## config.mk

```make
export PLATFORM = ihp-sg13g2
export DESIGN_NAME = gearbox_66_to_n
export DESIGN_NICKNAME = d
export VERILOG_FILES = /design/src/rtl/gearbox_pkg.sv /design/src/rtl/bit_insert.sv /design/src/rtl/gearbox_66_to_n.sv
export SDC_FILE = /design/constraint.sdc
export NUM_CORES = 1
export LEC_CHECK = 0
export BUFFER_PORTS_ARGS = -buffer_cell sg13g2_buf_2
export CORE_ASPECT_RATIO = 0.6
export CORE_UTILIZATION = 61
export CTS_CLUSTER_DIAMETER = 200
export DETAILED_ROUTE_END_ITERATION = 10
export PLACE_DENSITY = 0.83
export SLEW_MARGIN = 10
export SYNTH_ARGS = -nofsm -noshare
export SYNTH_HDL_FRONTEND = slang
export SYNTH_SLANG_ARGS = --single-unit
```

## constraint.sdc

```tcl
create_clock -name clk -period 1.5 [get_ports clk]
set_input_delay 0.3 -clock clk [delete_from_list [all_inputs] [get_ports clk]]
set_output_delay 0.3 -clock clk [all_outputs]
set_load 0.1 [all_outputs]
```

## src/rtl/gearbox_pkg.sv

```systemverilog
`default_nettype none
// ============================================================================
// Module   : gearbox_pkg
// Purpose  : Shared constants and helpers for the 64B/66B gearboxes.
//            AURORA_BLOCK_W is the block width. SYNC_DATA and SYNC_CTRL are
//            the sync header values. fill_w() sizes a fill counter so that it
//            can hold 0..BUF_W, where BUF_W = in_w + out_w - 1.
// Ports    : none (package)
// Revision : 1.0 - initial release
// ============================================================================
package gearbox_pkg;

  localparam int         AURORA_BLOCK_W = 66;
  localparam logic [1:0] SYNC_DATA      = 2'b01;
  localparam logic [1:0] SYNC_CTRL      = 2'b10;

  // The counter must represent BUF_W itself, so it needs
  // clog2(BUF_W + 1) = clog2(in_w + out_w) bits.
  function automatic int fill_w(input int in_w, input int out_w);
    return $clog2(in_w + out_w);
  endfunction

endpackage
`default_nettype wire

```

## src/rtl/bit_insert.sv

```systemverilog
`default_nettype none
// ============================================================================
// Module   : bit_insert
// Purpose  : Combinational variable-offset OR-insert. word is zero-extended
//            to BUF_W, shifted left by pos and OR-ed into base. The caller
//            guarantees that the bits of base at and above pos are zero.
//            The RX gearbox reuses this block.
// Ports    : base   [BUF_W-1:0]  existing LSB-aligned bit buffer
//            word   [IN_W-1:0]   word to insert
//            pos    [POS_W-1:0]  insert offset (current fill level)
//            en                  insert enable; when low, result = base
//            result [BUF_W-1:0]  merged buffer
// Revision : 1.0 - initial release
// ============================================================================
module bit_insert
  import gearbox_pkg::*;
#(
  parameter int IN_W  = AURORA_BLOCK_W,
  parameter int BUF_W = 97,
  parameter int POS_W = fill_w(IN_W, BUF_W - IN_W + 1)
) (
  input  logic [BUF_W-1:0] base,
  input  logic [IN_W-1:0]  word,
  input  logic [POS_W-1:0] pos,
  input  logic             en,
  output logic [BUF_W-1:0] result
);

  logic [BUF_W-1:0] word_ext;

  always_comb begin
    word_ext             = '0;
    word_ext[IN_W-1:0]   = word;
    result               = base;
    if (en) begin
      // Bits shifted past BUF_W are dropped. The caller only inserts while
      // pos + IN_W <= BUF_W, so no data bits are lost here.
      result = base | (word_ext << pos);
    end
  end

endmodule
`default_nettype wire

```

## src/rtl/gearbox_66_to_n.sv

```systemverilog
`default_nettype none
// ============================================================================
// Module   : gearbox_66_to_n
// Purpose  : Fill-level TX gearbox. It packs IN_W-bit 64B/66B blocks into
//            OUT_W-bit serdes words, LSB first, with valid/ready on both
//            sides. It also reports underflow when the serializer is starved.
// Ports    : clk                 sole clock
//            rst                 synchronous active-high reset
//            data_in  [IN_W-1:0] input block, sync header in [1:0]
//            in_valid            data_in valid
//            in_ready            block accepted this cycle (if in_valid)
//            data_out [OUT_W-1:0] output word
//            out_valid           data_out valid
//            out_ready           serializer consumes data_out
//            underflow           one-cycle pulse: word wanted, none ready
// Revision : 1.0 - initial release
// ============================================================================
module gearbox_66_to_n
  import gearbox_pkg::*;
#(
  parameter int IN_W  = AURORA_BLOCK_W,
  parameter int OUT_W = 32
) (
  input  logic             clk,
  input  logic             rst,
  input  logic [IN_W-1:0]  data_in,
  input  logic             in_valid,
  output logic             in_ready,
  output logic [OUT_W-1:0] data_out,
  output logic             out_valid,
  input  logic             out_ready,
  output logic             underflow
);

  localparam int                BUF_W   = IN_W + OUT_W - 1;
  localparam int                FILL_W  = fill_w(IN_W, OUT_W);
  localparam logic [FILL_W-1:0] IN_W_F  = FILL_W'(IN_W);
  localparam logic [FILL_W-1:0] OUT_W_F = FILL_W'(OUT_W);

  logic [BUF_W-1:0]  bit_buf;
  logic [BUF_W-1:0]  combined;
  logic [FILL_W-1:0] fill;
  logic [FILL_W-1:0] avail;
  logic              accept;
  logic              emit;
  logic              primed;

  // in_ready depends only on registered state and rst, never on in_valid.
  // A block is taken only while fewer than OUT_W bits are buffered. That
  // keeps fill + IN_W <= BUF_W.
  assign in_ready = ~rst & (fill < OUT_W_F);
  assign accept   = in_valid & in_ready;
  assign avail    = fill + (accept ? IN_W_F : '0);
  // The output register can load when it is empty or is being drained
  // in this same cycle.
  assign emit     = (avail >= OUT_W_F) & (~out_valid | out_ready);

  bit_insert #(
    .IN_W  (IN_W),
    .BUF_W (BUF_W),
    .POS_W (FILL_W)
  ) u_insert (
    .base   (bit_buf),
    .word   (data_in),
    .pos    (fill),
    .en     (accept),
    .result (combined)
  );

  always_ff @(posedge clk) begin
    if (rst) begin
      bit_buf   <= '0;
      fill      <= '0;
      data_out  <= '0;
      out_valid <= 1'b0;
      underflow <= 1'b0;
      primed    <= 1'b0;
    end else begin
      if (emit) begin
        data_out <= combined[OUT_W-1:0];
        // The logical shift zero-fills from the top. This keeps every bit
        // at or above fill cleared.
        bit_buf  <= combined >> OUT_W;
        fill     <= avail - OUT_W_F;
        primed   <= 1'b1;
      end else begin
        bit_buf  <= combined;
        fill     <= avail;
      end
      out_valid <= emit | (out_valid & ~out_ready);
      // primed keeps the idle period between reset and the first word from
      // being reported as underflow.
      underflow <= primed & out_ready & ~emit;
    end
  end

endmodule
`default_nettype wire
```

==> results of run 1 <==
## layout make-up
type | instances | area [sq um] | share of cell area
multi-input cells | 699 | 10160 | 0.4284
tie cells | 137 | 994.3 | 0.04194
clock buffers | 49 | 1504 | 0.06345
repair buffers | 398 | 4130 | 0.1742
flip-flops and latches | 137 | 6721 | 0.2835
clock inverters | 9 | 48.99 | 0.002067
inverters | 26 | 152.4 | 0.006429
## cell usage in the layout (no fill, tap or decap), types with 3 or more instances in the layout
cell      Yosys  layout
buf_2        26     171
buf_1        55     165
tiehi         1     137
dfrbpq_1    137     132
mux2_1       94      90
nor2_1       90      89
mux4_1       85      85
a21oi_1      79      74
buf_8        24      69
a221oi_1     62      62
o21ai_1      52      52
nand2_1      39      37
nor3_1       37      35
inv_1        22      31
and2_1       31      30
a22oi_1      24      24
buf_16        0      21
buf_4        16      21
nor2b_1      20      19
a21o_1       13      13
nand3_1      13      13
or2_1        11      11
nand3b_1      9       9
nand2b_1      8       8
nor4_2        4       8
a21oi_2       0       5
and4_1        5       5
xnor2_1       5       5
dfrbpq_2      0       5
nor3_2        2       4
nand4_1       4       4
mux2_2        0       4
inv_2         3       3
nand2_2       1       3
## kinds of logic (layout without fill, tap and decap cells)
group,after synthesis,in the layout,synth area share
and+or+nand+nor,285,285,0.1370
AOI/OAI and AO/OA,230,230,0.1370
muxes,179,179,0.2695
buffers and inverters,147,482,0.08643
DFF,137,137,0.3658
xor gates and xnor gates,5,5,0.003956
other,1,137,0.0003956
## power by group through the flow
stage / Sequential [mW] / Clock (mW) / Combinational, mW
2_1_floorplan: 7.02 / 0 / 2.66
3_3_place_gp: 6.28 / 0 / 4.87
3_5_place_dp: 6.29 / 0 / 4.97
4_1_cts: 6.26 / 4.58 / 5.10
5_1_grt: 6.31 / 4.76 / 5.74
6_report: 6.27 / 4.61 / 5.46
## sequential cells by signal, summed over array words and instances, names as in the netlist
signal,flops
bit_buf,96
underflow,1
fill,6
primed,1
data_out,32
out_valid,1
## worst paths after layout
kind                                   from           to  cells after the start
worst min-delay path              out_ready    underflow                      2
worst max-delay path                fill[3]  bit_buf[21]                      7
worst min register to register  bit_buf[95]  bit_buf[95]                      2
worst max register to register      fill[3]  bit_buf[21]                      7
## layer usage
metal   vias up  track usage
Metal4       45      0.01070
Metal3      825       0.2418
Metal1     4693            -
Metal5        -            0
Metal2     4878       0.3769
## per-stage QoR
stage | setup slack (ps) | setup TNS, ps | cell area, sq um | hold slack [ps] | cells
detailed placement | -255.7 | -3132 | 21340 | 285.8 | 1350
global route | -62.90 | -637.0 | 23710 | 86.70 | 1455
finish | -30.87 | -44.01 | 23710 | 114.2 | 1455
floorplan | 91.46 | 0 | 19340 | 261.8 | 1120
global placement | -243.3 | -1048 | 21330 | 275.0 | 1349
CTS | -10.39 | -10.39 | 23080 | 87.16 | 1420
## critical path: stages (launching register included)
cell and delay (ps):
dfrbpq_2 210, buf_8 100, buf_1 170, mux4_1 370
mux4_1 260, nand2_1 80, nand3b_1 120, and4_1 110
## repair_timing
action	in CTS	in global routing
hold buffers	0	0
hold endpoints to repair	0	0
pin swaps	7	41
setup buffers	13	37
endpoints found under the setup margin	60	79
resized for setup	16	59
==> flow_summary.yaml, run 1 <==
logic_synthesis:
  yosysWarningCount: 1
  ys_seq_area_frac: 0.3658
  synth_area_leaders: "dfrbpq_1 37%, mux4_1 18%, mux2_1 9.3%"
  synthCells: 984
  synth-main-ff-cell: "dfrbpq_1"
  yosys.area.top_type: "dfrbpq_1"
  synthDistinctLibCells: 36
  synth.most_common_cell: "dfrbpq_1"
  netlist_area_sq_um: 18350
  ys_top_cells_by_count: "137 x dfrbpq_1, 94 x mux2_1, 90 x nor2_1, 85 x mux4_1, 79 x a21oi_1"
  avgSynthCellArea_sq_um: 18.65
  synth_seq_cells: 137
  netlist.area_leader.share: 0.3658
clock_network:
  cts_made_buffers: 49
  cts_buffer_depth: 3
  cts.sink_count: 137
  clkTransAtPathRegs_ps: 30
  cts_tree: "built"
  htreeDepth: 5
  clock_latency_ps: 370
  cts_root_buf: "buf_8"
final_layout:
  utilization: 0.8028
  syn_to_final_growth_pct: 29.19
  fin_nets: 1518
  fillCellCount: 1060
  drive_above_1_share: 0.2206
  antennaDiodeCount: 0
detailed_routing:
  drc: 0
  via_count: 10440
  dr.first_iter.drc_count: 1335
  ant_nets: 0
  wl_metal4_mm: 5.411
  wl_metal3_mm: 22.85
  firstDrtPassIters: 5
  metal2_length_mm: 24.86
  via_per_inst: 7.176
  wl_per_cell_microns: 36.70
  topRoutingLayerUsed: "Metal5"
  drt-total-wl_mm: 53.40
floorplan:
  core_area_sq_um: 29530
  die_h_microns: 169.3
  die_w_microns: 258.9
  nWellTaps: 0
  initial_core_util: 0.6214
  rows: 35
  die-area_sq_um: 43840
  boundaryPins: 105
global_routing:
  grt_pass1_vias: 9938
  grt_overflow: 0
  antenna_found_initial: 0
  grt_max_degree: 17
  grt_pass1_wl_mm: 76.53
  grtUsageTotal: 0.1538
sta:
  maxSlewHeadroom: 0.8687
  worst_slew_pin_slew_ps: 329.3
  drv_slew: 0
  rsz0062_at_grt: "yes"
  fmax_mhz: 653.2
  fin_ws_ps: -30.87
  finalHoldViolCount: 0
  drv_fanout: 1
  period_share: 1.021
  min_period_ps: 1531
  setup_viol: 3
  fin_skew_ps: 13.94
place:
  io_buffers: 104
  dp_hpwl_mm: 38.91
  gp_congestion: 0.5386
pwr:
  sw_frac_of_total: 0.3021
  vdd_drop_max_mv: 25.46
  p_per_area_nw_per_um2: 689.0
  clkPwrFrac: 0.282
  p_leak_nw: 577.2
  p_switching_mw: 4.933
  intPower_mw: 11.40
  pwr-share-comb: 0.334
  p_seq_frac: 0.384
  fin_total_pwr_mw: 16.33
critical_path:
  crit_path_end_kind: "register"
  worstSetupPathType: "register to register"
  crit_fanout: 7
  crit_path_start_kind: "register"
  r2r_slack_ps: -30
  worstPathArrival_ps: 1790
  cp.required_ps: 1760
outcome:
  violations: "max-fanout violations, negative setup slack"
  status: "finished with violations"
worst_hold_path:
  hold_class: "primary input to register"
flow_run:
  cap_violations: 0
Note: power is estimated with default switching activity, not from simulation.
==> inputs of run 2 (changes only) <==
--- a/config.mk
+++ b/config.mk
@@ -7,10 +7,10 @@
 export LEC_CHECK = 0
 export BUFFER_PORTS_ARGS = -buffer_cell sg13g2_buf_2
 export CORE_ASPECT_RATIO = 0.6
-export CORE_UTILIZATION = 61
+export CORE_MARGIN = 22
+export CORE_UTILIZATION = 30
 export CTS_CLUSTER_DIAMETER = 200
 export DETAILED_ROUTE_END_ITERATION = 10
-export PLACE_DENSITY = 0.83
 export SLEW_MARGIN = 10
 export SYNTH_ARGS = -nofsm -noshare
 export SYNTH_HDL_FRONTEND = slang
==> run 2 against run 1 <==
The run still ends with max-fanout violations, negative setup slack unresolved. Sequential share of layout area shrank 1.6 points. First-iteration DRC count shrank 47%. Via count shrank 6.0%. Wire length grew 7.1%. Register-to-register slack is essentially flat. Maximum frequency shrank 0.76%. Clock skew shrank 2.1 ps. Critical endpoint is now bit_buf[20].
==> flow_summary.yaml, run 2 (synthesis gave the netlist of run 1 again) <==
detailed_routing:
  wl_per_cell_microns: 38.20
  dr.first_iter.drc_count: 707
  ant_nets: 0
  via_count: 9812
  firstDrtPassIters: 5
  drt-total-wl_mm: 57.19
  via_per_inst: 6.554
  drc: 0
clock_network:
  clkTransAtPathRegs_ps: 20
  cts_tree: "built"
  htreeDepth: 5
  cts_root_buf: "buf_16"
  cts_made_buffers: 49
  cts_hold_buf: 0
  cts_buffer_depth: 3
  cts.sink_count: 137
  clock_latency_ps: 300
critical_path:
  worstSetupPathType: "register to register"
  reg2reg_depth: 9
  r2r-end: "bit_buf[20]"
  cp.required_ps: 1680
  r2r_start: "fill[3]"
  crit_path_end_kind: "register"
  crit_path_start_kind: "register"
  crit_fanout: 8
  worstPathArrival_ps: 1720
  critPathLaunch: "fill[3]"
  r2r_slack_ps: -40
place:
  gp_congestion: 0.5263
  io_buffers: 104
  dp_hpwl_mm: 46.47
  dpl_worst_slack_ps: -289.5
  dpl.cell_count: 1408
sta:
  drv_fanout: 1
  setup_viol: 1
  hold-worst-slack_ps: 186.8
  maxSlewHeadroom: 0.8715
  drv_slew: 0
  worst_slew_pin_slew_ps: 322.3
  fmax_mhz: 648.3
  period_share: 1.028
  min_period_ps: 1543
  rsz0062_at_grt: "yes"
  fin_ws_ps: -42.55
  finalHoldViolCount: 0
  fin_skew_ps: 11.83
final_layout:
  final_cell_mix: "181 x buf_1, 176 x buf_2, 137 x tiehi"
  fin_nets: 1560
  final_common_cell: "buf_1"
  top_register: "bit_buf"
  largest_register_ff_count: 96
  drive_above_1_share: 0.2291
  antennaDiodeCount: 0
  stdcell_count: 1497
  reg_top3: "bit_buf (96), data_out (32), fill (6)"
  syn_to_final_growth_pct: 36.80
flow_run:
  cap_violations: 0
floorplan:
  die_h_microns: 235.6
  rows: 50
  die_w_microns: 363.3
  die-area_sq_um: 85580
  initial_core_util: 0.3042
  boundaryPins: 105
  core_area_sq_um: 60330
  nWellTaps: 0
outcome:
  violations: "max-fanout violations, negative setup slack"
  status: "finished with violations"
pwr:
  sw_frac_of_total: 0.2835
  p_leak_nw: 2405
  clkPwrFrac: 0.348
  vdd_drop_max_mv: 11.25
  intPower_mw: 13.21
  p_switching_mw: 5.227
  pwr-share-comb: 0.312
  fin_total_pwr_mw: 18.44
  p_per_area_nw_per_um2: 734.5
  p_seq_frac: 0.339
worst_hold_path:
  hp-start: "out_ready"
  hold_depth: 2
  min_to: "underflow"
  hold_class: "primary input to register"
global_routing:
  grt_pass1_wl_mm: 81.85
  grt_overflow: 0
  antenna_found_initial: 0
  grtUsageTotal: 0.08585
  grt_max_degree: 17
  grt_pass1_vias: 10280
run 2: cell count changes in the layout (fill, tap and decap cells not counted), moves of 4 or more:
cell,change
buf_8,-20
buf_1,+16
buf_16,+37
buf_4,+4
buf_2,+5
run 2: worst max-delay path by stage:
| stage | endpoint |
|---|---|
| floorplan | bit_buf[71] |
| global placement | data_out[22] |
| detailed placement | data_out[28] |
| CTS | bit_buf[4] |
| global route | bit_buf[35] |
| finish | bit_buf[20] |
run 2: worst max-delay path, cell delays in order (launching register included):
cell and delay, ps:
dfrbpq_2 210, buf_8 90, buf_16 80, buf_2 110
mux4_1 180, mux4_1 250, nand2_1 70, buf_4 100
nand3b_1 200, and4_1 130
run 2: power groups by stage:
stage	Sequential [mW]	Clock [mW]	Combinational (mW)
after global placement	6.27	0	5.45
final	6.26	6.42	5.76
after CTS	6.26	6.45	5.58
after detailed placement	6.29	0	5.51
after floorplan	7.02	0	2.66
after global routing	6.31	6.65	6.10
run 2: what timing repair did:
action / in CTS / in global routing
gates resized for setup: 9 / 35
setup buffers: 10 / 23
endpoints found under the setup margin: 82 / 57
pin swaps: 7 / 27
run 2: area by class of cell:
cell class | count | area (sq um)
fill | 3613 | 35230
multi-input combinational | 699 | 10120
sequential | 137 | 6719
timing repair buffer | 440 | 4837
clock buffer | 49 | 2223
tie | 137 | 994.3
inverter | 26 | 156.0
clock inverter | 9 | 48.99
run 2: metal layers:
layer	global-route usage	wire, microns	vias up
Metal1	-	-	4777
Metal4	0.001868	2185	25
Metal3	0.1478	26680	340
Metal5	0.003055	701	-
Metal2	0.1954	27620	4670
run 2: per-stage QoR:
step | util | instance area, sq um | TNS (ps)
floorplan | - | 19340 | 0
global placement | 0.3689 | 22260 | -1457
detailed placement | 0.3691 | 22260 | -12730
CTS | 0.4090 | 24680 | 0
global route | 0.4161 | 25100 | -380.6
finish | 0.4161 | 25100 | -42.55
==> inputs of run 3 (changes only) <==
==> constraint.sdc (replaced) <==
create_clock -name clk -period 1.5 [get_ports clk]
set_input_delay 0.075 -clock clk [delete_from_list [all_inputs] [get_ports clk]]
set_output_delay 0.075 -clock clk [all_outputs]
set_load 0.1 [all_outputs]
==> run 3 against run 2 <==
The run ends with max-fanout violations unresolved. Non-clock buffer count decreased by 32. Final area decreased by 3.5%. Sequential share of layout area increased by 0.97 points. Flip-flop and latch count unchanged. Setup slack improved by 60 ps. Power decreased by 2.4%. Clock skew decreased by 2.1 ps. Via count decreased by 2.2%. Register-to-register slack improved by 60 ps. Maximum frequency increased by 4.0%. Cell count decreased by 2.1%.
==> flow_summary.yaml, run 3 (synthesis gave the netlist of run 1 again) <==
outcome:
  status: "finished with violations"
  violations: "max-fanout violations"
final_layout:
  antennaDiodeCount: 0
  drive_above_1_share: 0.2068
  fin_nets: 1528
  multi_input_area_sq_um: 10080
  top_register: "bit_buf"
  final_common_cell: "buf_1"
  stdcell_count: 1465
  syn_to_final_growth_pct: 31.99
  final_cell_mix: "175 x buf_1, 170 x buf_2, 137 x tiehi"
  reg_top3: "bit_buf (96), data_out (32), fill (6)"
  largest_register_ff_count: 96
  seqCellArea_sq_um: 6717
  fillCellCount: 3662
place:
  gp_congestion: 0.5024
  io_buffers: 104
  dp_hpwl_mm: 45.27
  dpl_worst_slack_ps: -89.44
  dpl.cell_count: 1385
sta:
  min_period_ps: 1483
  worst_slew_pin_slew_ps: 359.1
  fin_skew_ps: 9.778
  fin_ws_ps: 17.22
  maxSlewHeadroom: 0.8568
  drv_slew: 0
  period_share: 0.9885
  setup_viol: 0
  drv_fanout: 1
  finalHoldViolCount: 0
  setup_tns_ps: 0
  fmax_mhz: 674.4
  rsz0062_at_grt: "yes"
global_routing:
  grt_overflow: 0
  grt_pass1_wl_mm: 79.48
  grt_max_degree: 17
  grtUsageTotal: 0.08379
  grt_pass1_vias: 9944
  antenna_found_initial: 0
floorplan:
  die_w_microns: 363.3
  boundaryPins: 105
  initial_core_util: 0.3042
  core_area_sq_um: 60330
  nWellTaps: 0
  die_h_microns: 235.6
  rows: 50
  die-area_sq_um: 85580
critical_path:
  crit_path_end_kind: "register"
  r2r-end: "bit_buf[20]"
  r2r_start: "fill[2]"
  cp.required_ps: 1680
  r2r_slack_ps: 20
  worstPathArrival_ps: 1660
  worstSetupPathType: "register to register"
  crit_fanout: 8
  reg2reg_depth: 8
  crit_path_start_kind: "register"
clock_network:
  cts_tree: "built"
  cts.sink_count: 137
  clkTransAtPathRegs_ps: 20
  cts_made_buffers: 49
  cts_buffer_depth: 3
  htreeDepth: 5
  cts_root_buf: "buf_16"
  clock_latency_ps: 290
worst_hold_path:
  hold_class: "primary input to register"
  min_to: "bit_buf[90]"
  hold_depth: 5
  hp-start: "data_in[62]"
pwr:
  vdd_drop_max_mv: 7.864
  p_per_area_nw_per_um2: 742.9
  p_leak_nw: 2436
  fin_total_pwr_mw: 17.99
detailed_routing:
  drt-total-wl_mm: 56.04
  firstDrtPassIters: 5
  drc: 0
  via_count: 9601
  via_per_inst: 6.554
  dr.first_iter.drc_count: 590
  ant_nets: 0
  wl_per_cell_microns: 38.25
flow_run:
  cap_violations: 0
[run 3: repair_timing]
action | CTS | global route
endpoints found under the hold margin | 3 | 0
setup endpoints to repair | 9 | 85
cloned | 0 | 0
setup buffers | 3 | 18
resized for setup | 7 | 31
hold buffers | 2 | 0
pin swaps | 4 | 25
[run 3: worst max path at each step]
stage,from,to,cells past startpoint
after CTS,fill[3],bit_buf[29],7
after global routing,fill[3],bit_buf[34],8
after global placement,fill[2],bit_buf[20],7
after detailed placement,fill[2],bit_buf[20],7
final,fill[2],bit_buf[20],8
after floorplan,out_valid,bit_buf[71],7
[run 3: area by class of cell]
type / instances / area share
Multi-Input combinational cell: 699 / 0.4162
Sequential cell: 137 / 0.2773
Timing Repair Buffer: 408 / 0.1653
Clock buffer: 49 / 0.09177
Tie cell: 137 / 0.04105
Inverter: 26 / 0.006293
Clock inverter: 9 / 0.002023
[run 3: layer usage]
metal | global-route usage | vias up | routed length (microns)
Metal3 | 0.1475 | 316 | 26740
Metal2 | 0.1917 | 4557 | 27360
Metal1 | - | 4709 | -
Metal5 | 0 | - | 170
Metal4 | 0.0005048 | 19 | 1773
[run 3: through the flow]
| step | hold WS [ps] | instance area, sq um | utilization |
|---|---|---|---|
| after floorplan | 177.8 | 19340 | - |
| after global placement | 256.6 | 21570 | 0.3576 |
| after detailed placement | 257.3 | 21570 | 0.3576 |
| after CTS | 128.5 | 23940 | 0.3968 |
| after global routing | 153.9 | 24220 | 0.4014 |
| final | 149.6 | 24220 | 0.4014 |
[run 3: power breakdown]
group	internal, mW	switching [mW]	total, mW
registers	6.03	0.231	6.26
logic	2.09	3.20	5.29
clock network	4.74	1.70	6.44
total	12.9	5.13	18.0
[run 3: worst max-delay path: stages (launching register included)]
cell	delay (ps)
dfrbpq_2	190
buf_8	100
buf_8	110
mux4_1	250
buf_1	90
mux4_1	210
nand2_2	60
nand3b_1	220
and4_1	140
